**src/rtl/clock_sequencer_if.sv**
```systemverilog
// Control/status bundle between the clock sequencer, the PLL/DCM chain and downstream logic.
// The sequencer uses the master view; the chain/observer side uses the slave view.
interface clock_sequencer_if;
   logic       restart;
   logic       locked;
   logic       clk_rst;
   logic       run;
   logic       failed;
   logic [2:0] state;
   logic [2:0] retries;
   logic [7:0] lock_lost_cnt;

   modport master (
      input  restart, locked,
      output clk_rst, run, failed, state, retries, lock_lost_cnt
   );

   modport slave (
      output restart, locked,
      input  clk_rst, run, failed, state, retries, lock_lost_cnt
   );
endinterface

```
**src/rtl/clock_sequencer.sv**
```systemverilog
// Bring-up supervisor for the PLL/DCM clock chain: pulses the chain reset, waits for lock,
// retries on timeout, and raises run once lock has been continuously stable.
//
//   state     | meaning
//   ----------+--------------------------------------------------------
//   RESET     | clk_rst held high for RST_CYCLES
//   WAIT_LOCK | chain released, waiting up to LOCK_TIMEOUT for lock
//   STABLE    | lock seen, must hold for STABLE_CYCLES
//   RUN       | clocks usable, run high
//   FAILED    | retries exhausted, chain held in reset until restart
module clock_sequencer #(
   parameter int unsigned RST_CYCLES    = 16,
   parameter int unsigned LOCK_TIMEOUT  = 65536,
   parameter int unsigned STABLE_CYCLES = 1024,
   parameter int unsigned MAX_RETRIES   = 7,
   parameter int unsigned CNT_W         = 17
) (
   input  logic              clk_33,
   input  logic              rst_n,
   clock_sequencer_if.master seq_if
);

   typedef enum logic [2:0] {
      ST_RESET     = 3'd0,
      ST_WAIT_LOCK = 3'd1,
      ST_STABLE    = 3'd2,
      ST_RUN       = 3'd3,
      ST_FAILED    = 3'd4
   } state_t;

   localparam logic [CNT_W-1:0] RST_TC    = CNT_W'(RST_CYCLES - 1);
   localparam logic [CNT_W-1:0] LOCK_TC   = CNT_W'(LOCK_TIMEOUT - 1);
   localparam logic [CNT_W-1:0] STABLE_TC = CNT_W'(STABLE_CYCLES - 1);
   localparam logic [2:0]       RETRY_MAX = 3'(MAX_RETRIES);

   state_t           state_q, state_nxt;
   logic [CNT_W-1:0] cnt_q, cnt_nxt;
   logic [2:0]       retries_q, retries_nxt;
   logic [7:0]       lost_q, lost_nxt;
   logic             sync_1, locked_s;
   logic             clk_rst_q, run_q, failed_q;

   // locked comes from another clock domain
   always_ff @(posedge clk_33 or negedge rst_n) begin
      if (!rst_n) begin
         sync_1   <= 1'b0;
         locked_s <= 1'b0;
      end else begin
         sync_1   <= seq_if.locked;
         locked_s <= sync_1;
      end
   end

   always_ff @(posedge clk_33 or negedge rst_n) begin
      if (!rst_n) begin
         state_q   <= ST_RESET;
         cnt_q     <= '0;
         retries_q <= '0;
         lost_q    <= '0;
         clk_rst_q <= 1'b1;
         run_q     <= 1'b0;
         failed_q  <= 1'b0;
      end else begin
         state_q   <= state_nxt;
         cnt_q     <= cnt_nxt;
         retries_q <= retries_nxt;
         lost_q    <= lost_nxt;
         clk_rst_q <= (state_nxt == ST_RESET) || (state_nxt == ST_FAILED);
         run_q     <= (state_nxt == ST_RUN);
         failed_q  <= (state_nxt == ST_FAILED);
      end
   end

   always_comb begin
      state_nxt   = state_q;
      retries_nxt = retries_q;
      lost_nxt    = lost_q;
      cnt_nxt     = cnt_q;

      if (seq_if.restart) begin
         state_nxt   = ST_RESET;
         retries_nxt = '0;
      end else begin
         case (state_q)
            ST_RESET: begin
               if (cnt_q == RST_TC) state_nxt = ST_WAIT_LOCK;
            end
            ST_WAIT_LOCK: begin
               // lock wins over a timeout landing on the same cycle
               if (locked_s) begin
                  state_nxt = ST_STABLE;
               end else if (cnt_q == LOCK_TC) begin
                  if (retries_q == RETRY_MAX) begin
                     state_nxt = ST_FAILED;
                  end else begin
                     retries_nxt = retries_q + 3'd1;
                     state_nxt   = ST_RESET;
                  end
               end
            end
            ST_STABLE: begin
               if (!locked_s) begin
                  state_nxt = ST_WAIT_LOCK;
               end else if (cnt_q == STABLE_TC) begin
                  state_nxt   = ST_RUN;
                  retries_nxt = '0;
               end
            end
            ST_RUN: begin
               if (!locked_s) begin
                  state_nxt = ST_RESET;
                  if (lost_q != 8'hFF) lost_nxt = lost_q + 8'd1;
               end
            end
            ST_FAILED: ;
            default: state_nxt = ST_RESET;
         endcase
      end

      // restart in RESET keeps the state but must still restart the count
      if (seq_if.restart || (state_nxt != state_q)) begin
         cnt_nxt = '0;
      end else if ((state_q == ST_RESET) || (state_q == ST_WAIT_LOCK) || (state_q == ST_STABLE)) begin
         cnt_nxt = cnt_q + CNT_W'(1);
      end
   end

   assign seq_if.clk_rst       = clk_rst_q;
   assign seq_if.run           = run_q;
   assign seq_if.failed        = failed_q;
   assign seq_if.state         = state_q;
   assign seq_if.retries       = retries_q;
   assign seq_if.lock_lost_cnt = lost_q;

endmodule

```
**src/flat_wrapper.sv**
```systemverilog
// flat-port wrapper written by rule: the top's interface ports become plain ports
module clock_sequencer_flat 
#(
   parameter int unsigned RST_CYCLES    = 16,
   parameter int unsigned LOCK_TIMEOUT  = 65536,
   parameter int unsigned STABLE_CYCLES = 1024,
   parameter int unsigned MAX_RETRIES   = 7,
   parameter int unsigned CNT_W         = 17
)
  (clk_33, rst_n, seq_if_restart, seq_if_locked, seq_if_clk_rst, seq_if_run, seq_if_failed, seq_if_state, seq_if_retries, seq_if_lock_lost_cnt);
  clock_sequencer_if seq_if_i ();
  input  logic clk_33;
  input  logic rst_n;
  input wire logic [$bits(seq_if_i.restart)-1:0] seq_if_restart;
  input wire logic [$bits(seq_if_i.locked)-1:0] seq_if_locked;
  output wire logic [$bits(seq_if_i.clk_rst)-1:0] seq_if_clk_rst;
  output wire logic [$bits(seq_if_i.run)-1:0] seq_if_run;
  output wire logic [$bits(seq_if_i.failed)-1:0] seq_if_failed;
  output wire logic [$bits(seq_if_i.state)-1:0] seq_if_state;
  output wire logic [$bits(seq_if_i.retries)-1:0] seq_if_retries;
  output wire logic [$bits(seq_if_i.lock_lost_cnt)-1:0] seq_if_lock_lost_cnt;
  assign seq_if_i.restart = seq_if_restart;
  assign seq_if_i.locked = seq_if_locked;
  assign seq_if_clk_rst = seq_if_i.clk_rst;
  assign seq_if_run = seq_if_i.run;
  assign seq_if_failed = seq_if_i.failed;
  assign seq_if_state = seq_if_i.state;
  assign seq_if_retries = seq_if_i.retries;
  assign seq_if_lock_lost_cnt = seq_if_i.lock_lost_cnt;
  clock_sequencer #(.RST_CYCLES(RST_CYCLES), .LOCK_TIMEOUT(LOCK_TIMEOUT), .STABLE_CYCLES(STABLE_CYCLES), .MAX_RETRIES(MAX_RETRIES), .CNT_W(CNT_W)) u_core (.clk_33(clk_33), .rst_n(rst_n), .seq_if(seq_if_i));
endmodule
```
**config.mk**
```make
export PLATFORM = ihp-sg13g2
export DESIGN_NAME = clock_sequencer_flat
export DESIGN_NICKNAME = d
export VERILOG_FILES = /design/src/rtl/clock_sequencer_if.sv /design/src/rtl/clock_sequencer.sv /design/src/flat_wrapper.sv
export SDC_FILE = /design/constraint.sdc
export NUM_CORES = 1
export LEC_CHECK = 0
export BUFFER_PORTS_ARGS = -buffer_cell sg13g2_buf_2
export CAP_MARGIN = 25
export CORE_MARGIN = 35
export CORE_UTILIZATION = 45
export CTS_CLUSTER_DIAMETER = 60
export DETAILED_ROUTE_END_ITERATION = 12
export HOLD_SLACK_MARGIN = 0.1
export PLACE_DENSITY = 0.65
export RECOVER_POWER = 100
export SLEW_MARGIN = 20
export SYNTH_ARGS = -nofsm -noshare
export SYNTH_HDL_FRONTEND = slang
export SYNTH_SLANG_ARGS = --single-unit
```
**constraint.sdc**
```tcl
create_clock -name clk_33 -period 1.5 [get_ports clk_33]
set_input_delay 0.225 -clock clk_33 [delete_from_list [all_inputs] [get_ports clk_33]]
set_output_delay 0.225 -clock clk_33 [all_outputs]
set_load 0.02 [all_outputs]
```
==> summary.md, run 1 <==
| Metric | Value |
|---|---|
| Status | `finished, final reports clean` |
| Critical path class | `reg2reg` |
| Routed WL per cell | `about 23 um` |
| Die width | `between 150 and 200 um` |
| Area growth syn-to-layout | `7.66%` |
| Placed instance area | `0.00357 mm2` |
| Rel. slew slack | `0.900` |
| Worst slew pin tran | `around 250 ps` |
| Final GP Congestion | `between 0.4 and 0.5` |
| Synthesized area per cell | `around 18 um2` |
| Sw frac | `0.147` |
| Critical path data arrival time | `1460 ps` |
| Worst-path fanout max | `8` |
| Num ports | `21` |
| Drc violations | `0` |
| # diodes | `0` |
| Layout Skew | `approximately 7.9 ps` |
| Required time of the critical path | `1600 ps` |
| Vias in the first global route | `1,486` |
| Initial core utilization | `0.475` |
| FILL cells | `431` |
| Post-CTS Repair Setup Buffers | `0` |
| Initial antenna violation count | `0` |
| Yosys reg bits | `35` |
| Gr usage total | `0.0317` |
| Die H | `157 um` |
| Final setup vio count | `0` |
| Max-fanout violation count | `0` |
| Num tapcells | `0` |
| Final #Nets | `237` |
| Num Clock Sinks | `35` |
| Power per Cell Area | `around 480 mW/mm2` |
| Combinational share of power | `0.024` |
| Wirelength, routed | `5.50 mm` |
| CTS Buf Count | `9` |
| Pre-CTS WS | `148 ps` |
| Largest net degree at the start of global routing | `9` |
| YS warnings | `1` |
| Slew Viols, Final | `0` |
| Unrepaired setup endpoints after global routing | `no` |
| Final Util | `0.512` |
| Max VDD drop | `0.00399 V` |
| Later-pin clock latency in the skew report | `230 ps` |
| Pre-antenna DRT Iters | `4` |
| Clk pwr share | `0.257` |
| Cells after Synth | `195` |
| TNS Setup | `0 ps` |
| Detailed-route via count | `1,390` |
| Reg clk slew, reported paths | `roughly 40 ps` |
| Post-synthesis cell type count | `33` |
| Leakage | `~230 nW` |
| Total overflow reported by the global router | `0` |
| FF-to-FF path depth | `6` |
| Sequential area share after synthesis | `0.499` |
| Row count | `22` |
| Pwr Total | `approximately 0.0018 W` |
| DRT antenna net count | `0` |
| Fin crit share | `0.901` |
| Maximum clock path buffer count | `2` |
| First-pass GRT wire length | `8.65 mm` |
| Layout cell share with drive strength beyond 1 | `0.0932` |
| First DRT Iteration DRCs | `43` |
| H-tree levels | `3` |
| Netlist Area Pre-Place | `0.00343 mm2` |
| Hold Path Class | `in2reg` |
| CTS root buf | `buf_4` |
| Dpl hpwl | `approximately 4.2 mm` |
| Hold depth | `2` |
| Routed vias/inst | `5.89` |
| Internal power | `0.00151 W` |
| Max-Cap Viols | `0` |
| Port Buffer Count | `20` |
| Core area | `0.00722 mm2` |
| Die Footprint | `0.0248 mm2` |
| Fmax | `740 MHz` |
| Sequential power share | `0.719` |
| Design area | `0.00370 mm2` |
| Net Sw Power | `0.000260 W` |
| Crit path setup slack, layout | `about 150 ps` |
| TritonCTS clock tree | `built` |
| Min Clock Period, post-route | `1350 ps` |
| Resized cells post-CTS | `0` |
| Setup crit end kind | `register` |
| Critical Path Start Type | `register` |
| Syn nets | `between 150 and 200` |
| Final hold vios | `0` |
[state kept, by name, summed over array words and instances (netlist names)]
signal	count
u_core.cnt_q	17
u_core.locked_s	1
u_core.seq_if.clk_rst	1
u_core.seq_if.failed	1
u_core.seq_if.lock_lost_cnt	8
u_core.seq_if.retries	3
u_core.seq_if.run	1
u_core.seq_if.state	2
u_core.sync_1	1
[power groups by stage]
stage	clock [W]	sequential, W	combinational [W]
after floorplan	0	0.00129	0.0000256
final	0.000454	0.00127	0.0000425
after global placement	0	0.00129	0.0000437
after CTS	0.000468	0.00127	0.0000455
after global routing	0.000508	0.00127	0.0000478
after detailed placement	0	0.00129	0.0000434
[layout by cell type (no fill, tap or decap), types with 2 or more instances in the layout]
cell       n
or3_1      2
mux2_1     2
nor2_2     7
xnor2_1   10
buf_2      2
nor2_1    15
buf_1     31
buf_4      9
and2_1     9
inv_1     14
nor4_1     5
nand2_1   18
nor3_1     7
a21oi_1    8
and4_1     4
nor2b_1    3
dfrbpq_1  35
xor2_1    13
nand4_1    7
or4_1      3
o21ai_1    3
a22oi_1    2
nand3_1   13
or2_1      2
nand2b_1   5
[worst max-delay path, cell delays in order (launching register included)]
cell and delay (ps):
dfrbpq_1 220, and4_1 260, nand4_1 150, a221oi_1 170, or4_1 150, buf_1 200
nor2_1 70
[layer usage]
| metal | routed length [um] | global-route usage | up-vias |
|---|---|---|---|
| Metal1 | - | - | 774 |
| Metal2 | 2820 | 0.0702 | 606 |
| Metal3 | 2630 | 0.0577 | 10 |
| Metal4 | 49 | 0 | 0 |
| Metal5 | 0 | 0 | - |
[final timing paths]
| check | startpoint | endpoint | slack, ps |
|---|---|---|---|
| worst max-delay path | u_core.cnt_q[0]$_DFFE_PN0P_ | u_core.cnt_q[0]$_DFFE_PN0P_ | 150 |
| worst min-delay path | seq_if_restart | u_core.seq_if.failed$_DFF_PN0_ | 160 |
| worst max register to register | u_core.cnt_q[0]$_DFFE_PN0P_ | u_core.cnt_q[0]$_DFFE_PN0P_ | 150 |
| worst min register to register | u_core.sync_1$_DFF_PN0_ | u_core.locked_s$_DFF_PN0_ | 190 |
| max in group asynchronous | rst_n | u_core.cnt_q[12]$_DFFE_PN0P_ | 870 |
| min in group asynchronous | rst_n | u_core.seq_if.lock_lost_cnt[7]$_DFFE_PN0P_ | 340 |
[cell usage after synthesis (all sizes together)]
library cell,number,area share
a21oi,9,0.025
a221oi,1,0.0042
a22oi,2,0.0063
and2,9,0.024
and3,1,0.0037
and4,5,0.022
buf,7,0.041
dfrbpq,35,0.50
inv,9,0.014
mux2,2,0.011
nand2,18,0.038
nand2b,5,0.013
nand3,13,0.034
nand4,7,0.022
nor2,22,0.057
nor2b,3,0.0090
nor3,8,0.023
nor4,6,0.022
o21ai,3,0.0079
or2,2,0.0053
or3,2,0.0074
or4,3,0.013
xnor2,10,0.042
xor2,13,0.055
[final cells by class]
class                   count  area, um2  area share
repair buffers             34        259      0.0702
inverters                   9       49.0      0.0133
flip-flops and latches     35       1710       0.464
multi-input cells         144       1520       0.410
clock inverters             5       27.2     0.00736
clock buffers               9        131      0.0353
[cell families (layout without fill, tap and decap cells)]
logic type             count (synthesis)  count (layout)  synth area share
AO/OA/AOI/OAI                         15              15            0.0438
AND/OR/NAND/NOR                      104             104             0.294
flip-flops                            35              35             0.499
multiplexers                           2               2            0.0106
XOR/XNOR                              23              23            0.0973
buffers and inverters                 16              57            0.0550
[timing repair]
item	4_1_cts	5_1_grt
hold buffers	1	0
setup endpoints to repair	0	0
endpoints found under the hold margin	1	0
[metrics by stage]
step | hold slack, ps | cells
2_1_floorplan | 184 | 195
3_3_place_gp | 186 | 221
3_5_place_dp | 184 | 221
4_1_cts | 153 | 236
5_1_grt | 145 | 236
6_report | 158 | 236
Power figures use the tool's default switching activity.
==> run 2, diff against run 1 <==
Settings changed: PLACE_DENSITY 0.65 to 0.62.
==> run 2 against run 1 <==
Count of clock-buffer cells in the layout is the same. First-iteration DRC count grew 49%. Utilization fell by 0.13 points. Largest cell class unchanged. Register-to-register slack about the same. Clock skew fell by 2.7 ps. Hold slack worse by 8.7 ps. Critical endpoint is now u_core.seq_if.lock_lost_cnt[5]$_DFFE_PN0P_. Highest routed layer unchanged. Design area fell by 0.25%. Critical path depth did not move.
==> summary.md, run 2 (same netlist as run 1, synthesis figures left out) <==
| Metric | Value |
|---|---|
| DRT antenna net count | `0 (unchanged)` |
| TNS Setup | `0 ps (unchanged)` |
| Slew Viols, Final | `0 (unchanged)` |
| Leakage | `230 nW (-0.62%)` |
| Initial core utilization | `0.475 (unchanged)` |
| Die width | `157 um (unchanged)` |
| Routed vias/inst | `6.18 (+4.9%)` |
| Internal power | `0.00151 W (about the same)` |
| Status | `finished, final reports clean` |
| Final setup vio count | `0 (unchanged)` |
| Row count | `22 (unchanged)` |
| Routed WL per cell | `24.2 um (+4.1%)` |
| Worst setup startpoint | `u_core.seq_if.state[1]$_DFF_PN0_` |
| Combinational share of power | `0.024 (about the same)` |
| Vias in the first global route | `1,490 (+0.27%)` |
| Crit path setup slack, layout | `136 ps (-12.5 ps)` |
| Layout Skew | `5.26 ps (-2.66 ps)` |
| Largest net degree at the start of global routing | `9 (unchanged)` |
| Num tapcells | `0 (unchanged)` |
| Unrepaired setup endpoints after global routing | `no` |
| Critical Path Start Type | `register` |
| Min Clock Period, post-route | `1360 ps (+12.5 ps)` |
| R2r setup slk | `140 ps (about the same)` |
| Clk pwr share | `0.252 (-0.005)` |
| Port Buffer Count | `20 (unchanged)` |
| Worst slew pin tran | `248 ps (-2.88 ps)` |
| Sequential power share | `0.724 (+0.005)` |
| First-pass GRT wire length | `9.09 mm (+5.2%)` |
| Final GP Congestion | `0.492 (-0.46%)` |
| Dpl hpwl | `4.66 mm (+9.9%)` |
| Later-pin clock latency in the skew report | `220 ps (about the same)` |
| Max reg flops | `17 (unchanged)` |
| FF-to-FF path depth | `6 (unchanged)` |
| Final #Nets | `238 (+0.42%)` |
| CTS root buf | `buf_4` |
| TritonCTS clock tree | `built` |
| Num Clock Sinks | `35 (unchanged)` |
| H-tree levels | `3 (unchanged)` |
| Worst reg2reg path startpoint | `u_core.seq_if.state[1]$_DFF_PN0_` |
| Setup crit end kind | `register` |
| Worst hold start | `seq_if_restart` |
| Max VDD drop | `0.00402 V (+0.90%)` |
| # diodes | `0 (unchanged)` |
| Metal3 WL | `2.60 mm (-1.3%)` |
| Multi-input gate area | `0.00150 mm2 (-1.2%)` |
| Hold depth | `2 (unchanged)` |
| Gr usage total | `0.0334 (+0.00177)` |
| Max-fanout violation count | `0 (unchanged)` |
| Drc violations | `0 (unchanged)` |
| Wirelength, routed | `5.74 mm (+4.5%)` |
| Most frequent cells in the layout | `dfrbpq_1 (35), buf_1 (31), nor2_1 (20)` |
| Fin crit share | `0.910 (+0.00832)` |
| Routed wl Metal4 | `103 um (+110%)` |
| Max-Cap Viols | `0 (unchanged)` |
| Num ports | `21 (unchanged)` |
| Sw frac | `0.142 (-0.00447)` |
| Critical path data arrival time | `1470 ps (about the same)` |
| Layout cell share with drive strength beyond 1 | `0.0759 (-0.0173)` |
| Reg2reg end | `u_core.seq_if.lock_lost_cnt[5]$_DFFE_PN0P_` |
| Die Footprint | `0.0248 mm2 (unchanged)` |
| CTS Buf Count | `9 (unchanged)` |
| Worst-path fanout max | `7 (-1)` |
| Pre-CTS WS | `137 ps (-11.1 ps)` |
| Net Sw Power | `0.000251 W (-3.5%)` |
| Power per Cell Area | `478 mW/mm2 (-0.27%)` |
| Die H | `157 um (unchanged)` |
| FILL cells | `449 (+4.2%)` |
| Post-CTS Repair Setup Buffers | `0 (unchanged)` |
| Area growth syn-to-layout | `7.40%` |
| FF+latch area | `0.00171 mm2 (unchanged)` |
| Initial antenna violation count | `0 (unchanged)` |
| Core area | `0.00722 mm2 (unchanged)` |
| Pre-antenna DRT Iters | `4 (unchanged)` |
| Detailed-route via count | `1,464 (+5.3%)` |
| Required time of the critical path | `1610 ps (about the same)` |
| Fmax | `733 MHz (-0.91%)` |
| Final hold vios | `0 (unchanged)` |
| Maximum clock path buffer count | `2 (unchanged)` |
| Critical path class | `reg2reg` |
| Top reg by flops | `u_core.cnt_q` |
| Metal2 WL | `3.04 mm (+8.1%)` |
| Leading cell type in the layout, fill and taps excluded | `dfrbpq_1` |
| Resized cells post-CTS | `0 (unchanged)` |
| Reg clk slew, reported paths | `40 ps (about the same)` |
| Hold EP | `u_core.seq_if.failed$_DFF_PN0_` |
| Rel. slew slack | `0.901 (+0.00115)` |
| Total overflow reported by the global router | `0 (unchanged)` |
| Hold Path Class | `in2reg` |
| First DRT Iteration DRCs | `64 (+49%)` |
## run 2: cell count changes in the layout (fill, tap and decap cells not counted), sizes merged
| cell | previous run | this run |
|---|---|---|
| buf | 42 | 43 |
## run 2: final cells by class
cell class,count,share of cell area
clock buffer,9,0.0354
clock inverter,5,0.00738
inverter,9,0.0133
multi-input combinational,144,0.406
sequential,35,0.465
timing repair buffer,35,0.0728
## run 2: worst max-delay path by stage
stage,end,cells after the start
finish,u_core.seq_if.lock_lost_cnt[5]$_DFFE_PN0P_,6
global route,u_core.seq_if.lock_lost_cnt[5]$_DFFE_PN0P_,6
CTS,u_core.cnt_q[11]$_DFFE_PN0P_,6
detailed placement,u_core.cnt_q[14]$_DFFE_PN0P_,6
global placement,u_core.cnt_q[16]$_DFFE_PN0P_,6
floorplan,u_core.seq_if.lock_lost_cnt[5]$_DFFE_PN0P_,6
## run 2: power groups by stage
stage                     sequential (W)  clock (W)  combinational, W
after floorplan                  0.00129          0         0.0000256
after global placement           0.00129          0         0.0000418
after detailed placement         0.00129          0         0.0000434
after CTS                        0.00127   0.000462         0.0000453
after global routing             0.00127   0.000498         0.0000470
final                            0.00128   0.000445         0.0000420
## run 2: critical path: stages, from the launching register on
cell      delay, ps
dfrbpq_1        250
buf_1           140
inv_1            60
nor4_2          210
nor2b_1         290
nand4_1         180
xnor2_1         120
## run 2: metal layers
layer	share of wire	vias to the layer above	global-route usage
Metal5	0	-	0
Metal3	0.45	21	0.0565
Metal1	-	781	-
Metal2	0.53	662	0.0787
Metal4	0.018	0	0.000909
## run 2: what timing repair did
action / CTS / global route
endpoints found under the setup margin: 0 / 0
hold endpoints to repair: 1 / 0
hold buffers: 1 / 0
## run 2: per-stage QoR
stage / total power, W / std cells / instance area (um2) / util / hold WS, ps
finish: 0.00176 / 237 / 3690 / 0.510 / 150
global route: 0.00182 / 237 / 3690 / 0.510 / 133
CTS: 0.00178 / 237 / 3750 / 0.519 / 132
detailed placement: 0.00133 / 222 / 3580 / 0.495 / 190
global placement: 0.00133 / 222 / 3580 / 0.495 / 190
floorplan: 0.00132 / 195 / 3430 / - / 184
==> run 3, diff against run 2 <==
Settings changed: CELL_PAD_IN_SITES_DETAIL_PLACEMENT from default to 0, CELL_PAD_IN_SITES_GLOBAL_PLACEMENT from default to 2, CORE_UTILIZATION 45 to 40, PLACE_DENSITY 0.62 to 0.78.
==> run 3 against run 2 <==
Cell count rose by 0.84%. Hold slack improved by 42 ps. Maximum frequency rose by 3.0%. Die area rose by 6.9%. Count of clock-buffer cells in the layout did not move. Critical path depth fell by 1. Sequential cell count did not move. Global-route usage fell by 0.12 points. Critical endpoint unchanged. Highest routed layer unchanged.
==> summary.md, run 3 (same netlist as run 1, synthesis figures left out) <==
| Metric | Value |
|---|---|
| # hold bufs at CTS | `1 (unchanged)` |
| Detailed-route via count | `1,471 (+0.48%)` |
| Routed WL per cell | `25.0 um (+3.3%)` |
| CP max stage cell | `nor2b_1` |
| Leading cell type in the layout, fill and taps excluded | `dfrbpq_1` |
| Num ports | `21 (unchanged)` |
| Vias in the first global route | `1,531 (+2.8%)` |
| Metal2 WL | `3.23 mm (+6.2%)` |
| Max-Cap Viols | `0 (unchanged)` |
| Status | `finished, final reports clean` |
| Routed wl Metal4 | `116 um (+13%)` |
| Layout cell share with drive strength beyond 1 | `0.0837 (+0.00773)` |
| Maximum clock path buffer count | `2 (unchanged)` |
| CP peak stage delay | `310 ps (+20 ps)` |
| Power per Cell Area | `475 mW/mm2 (-0.53%)` |
| Final #Nets | `240 (+0.84%)` |
| Largest net degree at the start of global routing | `9 (unchanged)` |
| Core area | `0.00801 mm2 (+11%)` |
| Num Clock Sinks | `35 (unchanged)` |
| # diodes | `0 (unchanged)` |
| Worst-path fanout max | `6 (-1)` |
| Gr usage total | `0.0323 (-0.00119)` |
| Final GP Congestion | `0.469 (-4.8%)` |
| Max-fanout violation count | `0 (unchanged)` |
| Port Buffer Count | `20 (unchanged)` |
| Initial core utilization | `0.428 (-0.0467)` |
| Post-CTS Repair Setup Buffers | `0 (unchanged)` |
| Max VDD drop | `0.00345 V (-14%)` |
| Die H | `163 um (+3.4%)` |
| Wirelength, routed | `5.98 mm (+4.1%)` |
| Routed vias/inst | `6.15 (-0.36%)` |
| Slew Viols, Final | `0 (unchanged)` |
| Dpl hpwl | `4.72 mm (+1.4%)` |
| First DRT Iteration DRCs | `71 (+11%)` |
| Pwr Total | `0.00177 W (+0.40%)` |
| Critical path data arrival time | `1430 ps (-40 ps)` |
| Resized cells post-CTS | `0 (unchanged)` |
| Layout Skew | `5.96 ps (+0.696 ps)` |
| Initial antenna violation count | `0 (unchanged)` |
| Leakage | `281 nW (+22%)` |
| CTS root buf | `buf_4` |
| Pre-antenna DRT Iters | `4 (unchanged)` |
| Min Clock Period, post-route | `1320 ps (-40.0 ps)` |
| Max reg flops | `17 (unchanged)` |
| Final hold vios | `0 (unchanged)` |
| Later-pin clock latency in the skew report | `220 ps (about the same)` |
| Area growth syn-to-layout | `8.40%` |
| Critical Path Start Type | `register` |
| Reg clk slew, reported paths | `40 ps (about the same)` |
| Metal3 WL | `2.63 mm (+1.4%)` |
| Cells along the critical path | `nand2b_1 -> nor4_2 -> nor2b_1 -> nand4_1 -> xnor2_1` |
| Die width | `163 um (+3.4%)` |
| DRT antenna net count | `0 (unchanged)` |
| Num tapcells | `0 (unchanged)` |
| Rel. slew slack | `0.895 (-0.00628)` |
| Critical path class | `reg2reg` |
| Most frequent cells in the layout | `dfrbpq_1 (35), buf_1 (32), nor2_1 (19)` |
| Top reg by flops | `u_core.cnt_q` |
| Die Footprint | `0.0265 mm2 (+6.9%)` |
| Total overflow reported by the global router | `0 (unchanged)` |
| Required time of the critical path | `1600 ps (about the same)` |
| Row count | `23 (+4.5%)` |
| Final setup vio count | `0 (unchanged)` |
| Hold Path Class | `reg2reg` |
| Final Util | `0.464 (-0.0458)` |
| Setup crit end kind | `register` |
| Unrepaired setup endpoints after global routing | `no` |
| Fin crit share | `0.883 (-0.0267)` |
| CTS Buf Count | `9 (unchanged)` |
| TritonCTS clock tree | `built` |
| First-pass GRT wire length | `9.50 mm (+4.4%)` |
| Worst slew pin tran | `264 ps (+15.7 ps)` |
| H-tree levels | `3 (unchanged)` |
| Fmax | `755 MHz (+3.0%)` |
| TNS Setup | `0 ps (unchanged)` |
| Drc violations | `0 (unchanged)` |
-- run 3: cell count changes in the layout (fill, tap and decap cells not counted), sizes merged --
| cell | previous run | this run |
|---|---|---|
| buf | 43 | 45 |
-- run 3: layout make-up --
cell class                      instances  area, um2
Multi-Input combinational cell        144       1500
Inverter                                9       49.0
Sequential cell                        35       1710
Timing Repair Buffer                   37        299
Fill cell                             495       4290
Clock inverter                          5       27.2
Clock buffer                            9        131
-- run 3: power by group --
part | total [W] | switching, W | internal, W
Sequential | 0.00128 | 0.00000875 | 0.00127
Clock | 0.000448 | 0.000218 | 0.000229
Combinational | 0.0000458 | 0.0000278 | 0.0000180
Total | 0.00177 | 0.000255 | 0.00151
-- run 3: worst paths after layout --
| check | from | end | slack (ps) | cells past startpoint |
|---|---|---|---|---|
| min | u_core.sync_1$_DFF_PN0_ | u_core.locked_s$_DFF_PN0_ | 190 | 0 |
| min reg2reg | u_core.sync_1$_DFF_PN0_ | u_core.locked_s$_DFF_PN0_ | 190 | 0 |
| max | u_core.seq_if.state[0]$_DFF_PN0_ | u_core.seq_if.lock_lost_cnt[5]$_DFFE_PN0P_ | 180 | 5 |
| max reg2reg | u_core.seq_if.state[0]$_DFF_PN0_ | u_core.seq_if.lock_lost_cnt[5]$_DFFE_PN0P_ | 180 | 5 |
| max in group asynchronous | rst_n | u_core.seq_if.run$_DFF_PN0_ | 670 | 3 |
| min in group asynchronous | rst_n | u_core.cnt_q[6]$_DFFE_PN0P_ | 320 | 1 |
-- run 3: per-layer routing --
layer / vias up / track usage / share of wire
Metal1: 784 / - / -
Metal2: 665 / 0.0798 / 0.54
Metal3: 22 / 0.0515 / 0.44
Metal4: 0 / 0.000838 / 0.019
Metal5: - / 0 / 0
-- run 3: per-stage QoR --
| stage | worst slack, ps | std cells | hold WS [ps] | area (um2) |
|---|---|---|---|---|
| after global routing | 48.8 | 239 | 190 | 3720 |
| after global placement | 176 | 224 | 194 | 3610 |
| final | 176 | 239 | 192 | 3720 |
| after CTS | 170 | 239 | 193 | 3780 |
| after floorplan | 333 | 195 | 184 | 3430 |
| after detailed placement | 190 | 224 | 187 | 3610 |
-- run 3: worst max-delay path: cells and delay by family (launching register included) --
family                    cells  cell delay [ps]
DFF                           1              240
xor gates and xnor gates      1              110
and+or+nand+nor               4              850
